[config.mk]
export PLATFORM = ihp-sg13g2
export DESIGN_NAME = intdiv_seq
export DESIGN_NICKNAME = d
export VERILOG_FILES = /design/src/rtl/intdiv_seq.sv
export SDC_FILE = /design/constraint.sdc
export NUM_CORES = 1
export LEC_CHECK = 0
export BUFFER_PORTS_ARGS = -buffer_cell sg13g2_buf_2
export CORE_MARGIN = 25
export CORE_UTILIZATION = 40
export DETAILED_ROUTE_END_ITERATION = 10
export SKIP_CTS_REPAIR_TIMING = 1
export SLEW_MARGIN = 0
export SYNTH_ARGS = -nofsm -noshare
export SYNTH_HDL_FRONTEND = slang
export SYNTH_SLANG_ARGS = --single-unit
export TNS_END_PERCENT = 20
[constraint.sdc]
create_clock -name clk -period 2.8 [get_ports clk]
set_clock_uncertainty 0.2 [all_clocks]
set_input_delay 0.14 -clock clk [delete_from_list [all_inputs] [get_ports clk]]
set_output_delay 0.14 -clock clk [all_outputs]
set_load 0.005 [all_outputs]
[src/rtl/intdiv_seq.sv]
// ============================================================================
// intdiv_seq : sequential N-bit signed/unsigned integer divider
//              (non-restoring, one quotient bit per cycle, valid/ready ports)
// Revision 1.0
// ============================================================================
`default_nettype none

module intdiv_seq #(
    parameter int N = 8
) (
    input  logic         clk,
    input  logic         rst_n,
    input  logic         in_valid,
    output logic         in_ready,
    input  logic [N-1:0] x,
    input  logic [N-1:0] y,
    input  logic         signed_mode,
    output logic         out_valid,
    input  logic         out_ready,
    output logic [N-1:0] z,
    output logic [N-1:0] r,
    output logic         dbz,
    output logic         ovf
);

    localparam int CW = $clog2(N);
    localparam int PW = N + 1;

    typedef enum logic [1:0] {
        IDLE = 2'd0,
        ITER = 2'd1,
        ADJ  = 2'd2,
        DONE = 2'd3
    } state_t;

    state_t        state;
    logic [PW-1:0] pr;
    logic [N-1:0]  qa;
    logic [N-1:0]  dvs;
    logic [CW-1:0] cnt;
    logic          neg_q;
    logic          neg_r;

    logic [N-1:0]  x_mag;
    logic [N-1:0]  y_mag;
    logic [PW-1:0] dx;
    logic [PW-1:0] sh;
    logic [PW-1:0] pr_step;
    logic [PW-1:0] pr_fix;
    logic [N-1:0]  rem;
    logic          is_min_x;

    assign in_ready = (state == IDLE);

    assign x_mag    = (signed_mode && x[N-1]) ? (~x + N'(1)) : x;
    assign y_mag    = (signed_mode && y[N-1]) ? (~y + N'(1)) : y;
    assign is_min_x = (x == {1'b1, {(N-1){1'b0}}});

    // Partial remainder stays in [-|y|, |y|); arithmetic wraps in N+1 bits
    // during the shift, but the post-add/subtract value always fits.
    assign dx      = {1'b0, dvs};
    assign sh      = {pr[N-1:0], qa[N-1]};
    assign pr_step = pr[N] ? (sh + dx) : (sh - dx);
    assign pr_fix  = pr[N] ? (pr + dx) : pr;
    assign rem     = pr_fix[N-1:0];

    always_ff @(posedge clk or negedge rst_n) begin
        if (!rst_n) begin
            state     <= IDLE;
            pr        <= '0;
            qa        <= '0;
            dvs       <= '0;
            cnt       <= '0;
            neg_q     <= 1'b0;
            neg_r     <= 1'b0;
            out_valid <= 1'b0;
            z         <= '0;
            r         <= '0;
            dbz       <= 1'b0;
            ovf       <= 1'b0;
        end else begin
            case (state)
                IDLE: begin
                    if (in_valid) begin
                        if (y == '0) begin
                            z         <= '1;
                            r         <= x;
                            dbz       <= 1'b1;
                            ovf       <= 1'b0;
                            out_valid <= 1'b1;
                            state     <= DONE;
                        end else if (signed_mode && is_min_x && (y == '1)) begin
                            z         <= x;
                            r         <= '0;
                            dbz       <= 1'b0;
                            ovf       <= 1'b1;
                            out_valid <= 1'b1;
                            state     <= DONE;
                        end else begin
                            pr    <= '0;
                            qa    <= x_mag;
                            dvs   <= y_mag;
                            neg_q <= signed_mode && (x[N-1] ^ y[N-1]);
                            neg_r <= signed_mode && x[N-1];
                            cnt   <= CW'(N - 1);
                            state <= ITER;
                        end
                    end
                end
                ITER: begin
                    // Quotient bits shift into qa as dividend bits shift out.
                    pr  <= pr_step;
                    qa  <= {qa[N-2:0], ~pr_step[N]};
                    cnt <= cnt - CW'(1);
                    if (cnt == '0) begin
                        state <= ADJ;
                    end
                end
                ADJ: begin
                    z         <= neg_q ? (~qa + N'(1)) : qa;
                    r         <= neg_r ? (~rem + N'(1)) : rem;
                    dbz       <= 1'b0;
                    ovf       <= 1'b0;
                    out_valid <= 1'b1;
                    state     <= DONE;
                end
                DONE: begin
                    if (out_ready) begin
                        out_valid <= 1'b0;
                        dbz       <= 1'b0;
                        ovf       <= 1'b0;
                        state     <= IDLE;
                    end
                end
                default: state <= IDLE;
            endcase
        end
    end

endmodule

`default_nettype wire
==> results of run 1 <==
## stage by stage
| step | cell area (sq um) | setup WS (ns) | std cells |
|---|---|---|---|
| after floorplan | 7730 | 0.968 | 559 |
| after global placement | 7810 | 0.669 | 602 |
| after detailed placement | 7810 | 0.587 | 602 |
| after CTS | 7970 | 0.662 | 616 |
| after global routing | 8170 | 0.274 | 628 |
| final | 8170 | 0.397 | 628 |
## worst max-delay path, delay by kind of cell
| family | cells | cell delay (ns) |
|---|---|---|
| simple gates | 5 | 0.95 |
| buf+inv | 4 | 0.81 |
| compound gates | 3 | 0.41 |
## report_power, final
group,internal (W),switching (W)
clock network,0.000124,0.000164
registers,0.00144,0.000232
logic,0.000932,0.00127
## path summary, 6_finish.rpt
check / startpoint / to / slack, ns / cells past startpoint
setup / recovery: y[1] / z[0] / 0.40 / 12
setup reg to reg: pr[1] / r[6] / 0.64 / 10
hold / removal: y[2] / dvs[2] / 0.009 / 5
max in group asynchronous: rst_n / pr[5] / 1.32 / 5
hold reg to reg: r[1] / r[1] / 0.09 / 2
min in group asynchronous: rst_n / z[6] / 0.27 / 2
## state kept, by name (all words and copies together) (netlist names)
name and cells:
z 8, neg_q 1, neg_r 1, dvs 8, ovf 1, out_valid 1
pr 9, state 2, r 8, cnt 3, dbz 1, qa 8
## cell usage in the layout, fill, tap and decap left out, types with 22 or more instances in the layout
master | synthesis | routed
nand3_1 | 23 | 23
dfrbpq_1 | 51 | 51
buf_1 | 19 | 47
nor2_1 | 59 | 59
xnor2_1 | 36 | 36
buf_2 | 8 | 42
inv_1 | 27 | 32
a21oi_1 | 45 | 45
o21ai_1 | 54 | 54
nand2_1 | 49 | 49
a22oi_1 | 22 | 22
## layout make-up
type                            instances  area share (%)
Clock inverter                          5           0.333
Clock buffer                            9            1.60
Timing Repair Buffer                  101            11.2
Inverter                               31            2.20
Multi-Input combinational cell        431            54.0
Sequential cell                        51            30.6
## per-layer routing
metal	GRT usage (%)	vias to the layer above	wire length, um	share of wire, %
Metal3	9.72	128	7270	45
Metal4	0	0	609	3.7
Metal2	14.9	1910	8420	52
Metal5	0	-	0	0
Metal1	-	2131	-	-
## kinds of logic after synthesis
group | synth area share (%)
flip-flops | 32.3
XOR/XNOR | 9.20
AND/OR/NAND/NOR | 26.3
AO/OA/AOI/OAI | 20.2
multiplexers | 1.41
buffers and inverters | 10.6
==> run metrics, run 1 <==
DR WL/cell roughly 26 um; Vias/cell roughly 6.6; slowest CP cell dlygate4sd3_1; WS Path Type input port to flip-flop; Die Ht 189 um; Netlist Area Pre-Place a little under 8000 sq um; die area 35700 sq um; CP required about 2.7 ns; Tot Pwr between 0.004 and 0.005 W; synthesis-stage register bit count a little over 50; fin util approximately 43%; Min-Delay Path Class input port to flip-flop; share of layout cells above drive strength 1 11.3%; Sum Neg Setup Slack 0 ns; RSZ-0062 raised after global routing false; pins over their slew limit 0; CP Capture Type flip-flop; YS warnings 1; Rel. slew slack between 80% and 90%; CTS Buffer Depth 2; Reg clk slew, reported paths 0.05 ns; DRC Markers 0; I/O pin cnt just over 40; Max Clock Freq around 420 MHz; Synth Instances 559; Power Density 510 nW/um^2; gr usage total roughly 6.0%; # setup viols final 0; max-cap violations 0; most common cell in the netlist nor2_1; chip width between 150 and 200 um; CP Cell Sequence dlygate4sd3_1, buf_2, nor4_1, and3_1, nor2b_1, nand2b_2, a21oi_1, o21ai_1, buf_1, buf_1, nor3_1, a21o_1; drt total wl 16300 um; Tap Cells 0; synth cell count leaders nor2_1 (59), o21ai_1 (54), dfrbpq_1 (51), nand2_1 (49), a21oi_1 (45); initial drt markers ~240; worst hold slack between 0.008 and 0.009 ns; DRT Pass-1 Iters 4; number of fillers in the final layout about 1200; number of inserted diodes 0; grt ovf 0; LEAKAGE around 700 nW; later-pin clock latency in the skew report 0.23 ns; Starting Density around two fifths; top cell type's share of synthesized area about a third; final net count ~650; RD Place Congestion approximately 0.50; CP Launch Type input port; CTS sink count 51; H-tree levels 3; Synth area leaders dfrbpq_1 (32%), xnor2_1 (6.8%), o21ai_1 (6.3%); Area Growth Syn to Fin 5.61%; final critical-path share of the clock period 85.8%; syn nets 580; TritonCTS clock tree built; Min Clock Period, post-route ~2.4 ns; row cnt 36; TritonCTS Buffers 9; root buffer cell buf_4; cell taking the most area after synthesis dfrbpq_1; Vias 4169; core area approximately 19000 sq um; antenna viol nets, final 0; count of cell types in the netlist 43; final hold vios 0; worst endpoint data arrival time between 2 and 2.5 ns; outcome complete, no violations; CP peak stage delay ~0.36 ns; Register Area between 2000 and 2500 sq um; Worst VDD drop around 0.0056 V; initial antenna violation count 0; actual slew at the worst max-slew pin 0.350 ns; area of the multi-input gates around 4400 sq um; first-pass GRT wire length between 20000 and 30000 um; largest net degree at the start of global routing 9; most used cell, CP buf_1; vias in the first global route between 3000 and 4000; HPWL after DPL ~13000 um; register area share after synthesis around 32%; worst-path fanout max 8; port bufs 40; syn avg cell area around 14 sq um; most used flip-flop cell after synthesis dfrbpq_1; max-fanout violation count 0
(Power assumes the default switching activity.)
==> run 2, diff against run 1 <==
CELL_PAD_IN_SITES_DETAIL_PLACEMENT = 1   (was not set)
CELL_PAD_IN_SITES_GLOBAL_PLACEMENT = 1   (was not set)
PLACE_DENSITY_LB_ADDON = 0.1   (was not set)
==> run 2 against run 1 <==
Against the previous run:
- die area stayed put
- the run now ends with hold timing unresolved
- wire length is 14% higher
- final cell count is 0.32% lower
- register-to-register slack worse by 0.08 ns
- sequential power hardly changed
- first-iteration DRC count is 16% lower
- sequential share of layout area is 0.089 points higher
- utilization is 0.13 points lower
- critical path depth is 1 higher
- worst hold slack worse by 0.021 ns
- via count is 0.36% lower
==> run metrics, run 2 (synthesis gave the netlist of run 1 again) <==
RR Endpoint qa[0]; die area 35700 sq um (unchanged); Register Area 2500 sq um (unchanged); Hold EP state[1]; RD Place Congestion 0.515 (+3.3%); Reg with most FFs pr; initial antenna violation count 0 (unchanged); H-tree levels 3 (unchanged); final hold vios 1 (+1); WS Path Type input port to flip-flop; TritonCTS clock tree built; Min-Delay Path Class input port to flip-flop; CTS Buffer Depth 2 (unchanged); Vias 4154 (-0.36%); Rel. slew slack 84.9% (-1.2 points); CP Launch Type input port; pins over their slew limit 0 (unchanged); Switching Share 41.2% (+1.2 points); worst reg2reg setup slack 0.56 ns (-0.08 ns); Vias/cell 6.64 (about the same); actual slew at the worst max-slew pin 0.380 ns (+0.0300 ns); max FFs per register 9 (unchanged); final critical-path share of the clock period 86.4% (+0.56 points); first-pass GRT wire length 29600 um (+15%); largest net degree at the start of global routing 9 (unchanged); CP Capture Type flip-flop; post-placement setup slack 0.526 ns (-0.0613 ns); worst endpoint data arrival time 2.31 ns (about the same); worst hold slack -0.0127 ns (-0.0213 ns); max-cap violations 0 (unchanged); outcome complete, but fails checks; Clock Power Share 7.2% (+0.3 points); I/O pin cnt 41 (unchanged); CTS sink count 51 (unchanged); vias in the first global route 4425 (+11%); DRC Markers 0 (unchanged); later-pin clock latency in the skew report 0.24 ns (about the same); Power Density 523 nW/um^2 (+2.5%); Max Clock Freq 413 MHz (-0.65%); DRT Pass-1 Iters 4 (unchanged); internal power 0.00250 W (+0.18%); Sum Neg Setup Slack 0 ns (unchanged); FF-to-FF Start dvs[0]; area of the multi-input gates 4410 sq um (unchanged); HPWL after DPL 14900 um (+14%); core area 18800 sq um (unchanged); drt total wl 18600 um (+14%); R2R cell count 10 (unchanged); # setup viols final 0 (unchanged); port bufs 40 (unchanged); Min Clock Period, post-route 2.42 ns (+0.0157 ns); chip width 189 um (unchanged); number of inserted diodes 0 (unchanged); max-fanout violation count 0 (unchanged); most frequent cells in the layout nor2_1 (59), o21ai_1 (54), dfrbpq_1 (51); Area Growth Syn to Fin 5.30%; gr usage total 7.03% (+1.0 points); root buffer cell buf_4; Starting Density 41.1% (unchanged); DR WL/cell 29.7 um (+15%); Die Ht 189 um (unchanged); sw power 0.00176 W (+5.3%); initial drt markers 203 (-16%); Final WS setup 0.381 ns (-0.0157 ns); TritonCTS Buffers 9 (unchanged); HP Start out_ready; LEAKAGE 639 nW (-7.8%); Tap Cells 0 (unchanged); final net count 644 (-0.31%); Worst VDD drop 0.00498 V (-11%); CP required 2.69 ns (-0.03 ns); worst-path fanout max 8 (unchanged); Seq pwr share 39.3% (-0.9 points); Reg clk slew, reported paths 0.06 ns (about the same); failing checks hold timing; most common cell after layout, fill and taps aside nor2_1; RSZ-0062 raised after global routing false; Comb pwr share 53.5% (+0.6 points); number of fillers in the final layout 1401 (+16%); Tot Pwr 0.00426 W (+2.2%); Hold Path Depth 4 (-1); share of layout cells above drive strength 1 11.3% (+0.036 points); antenna viol nets, final 0 (unchanged); grt ovf 0 (unchanged); row cnt 36 (unchanged)
[run 2: changes by cell type in the layout (fill, tap and decap cells not counted), sizes merged]
| cell | before | now |
|---|---|---|
| dlygate4sd3 | 12 | 11 |
| buf | 98 | 97 |
[run 2: cell type report]
| class | count | share of cell area [%] |
|---|---|---|
| Clock buffer | 9 | 1.60 |
| Clock inverter | 5 | 0.334 |
| Inverter | 31 | 2.21 |
| Multi-Input combinational cell | 431 | 54.2 |
| Sequential cell | 51 | 30.7 |
| Timing Repair Buffer | 99 | 11.0 |
[run 2: worst max path at each step]
stage                     startpoint     to  slack, ns  cells after the start
after global placement          y[1]   r[7]       0.59                     12
after floorplan               dvs[0]  qa[0]       0.97                     10
after detailed placement        y[1]   r[7]       0.53                     12
after global routing            y[1]   r[7]       0.18                     13
final                           y[0]   r[7]       0.38                     13
after CTS                      pr[8]  qa[0]       0.52                     10
[run 2: routing by layer]
layer   GRT usage, %  wire (um)  vias to the layer above
Metal1             -          -                     2120
Metal2          16.4       9500                     1962
Metal3          12.1       8800                       72
Metal4             0        316                        0
Metal5             0          0                        -
[run 2: power by group through the flow]
stage | registers (W) | clock network, W | logic (W)
6_report | 0.00167 | 0.000307 | 0.00228
5_1_grt | 0.00171 | 0.000346 | 0.00256
4_1_cts | 0.00168 | 0.000320 | 0.00226
3_5_place_dp | 0.00169 | 0 | 0.00225
3_3_place_gp | 0.00168 | 0 | 0.00219
2_1_floorplan | 0.00155 | 0 | 0.00195
[run 2: critical path, stage by stage]
cell,delay (ns)
dlygate4sd3_1,0.36
buf_2,0.10
nor4_1,0.27
and3_1,0.20
nor2b_1,0.20
nand2b_2,0.13
a21oi_1,0.10
o21ai_1,0.16
buf_1,0.18
buf_1,0.17
nor2_1,0.10
a21oi_1,0.05
nor4_1,0.15
[run 2: metrics by stage]
step           cells  util, %  instance area, sq um  hold WS, ns
3_3_place_gp     601     41.5                  7810       0.0742
6_report         626     43.3                  8140      -0.0127
3_5_place_dp     601     41.5                  7810       0.0787
4_1_cts          615     42.3                  7960      -0.0912
2_1_floorplan    559        -                  7730       0.0370
5_1_grt          626     43.3                  8140     0.000110
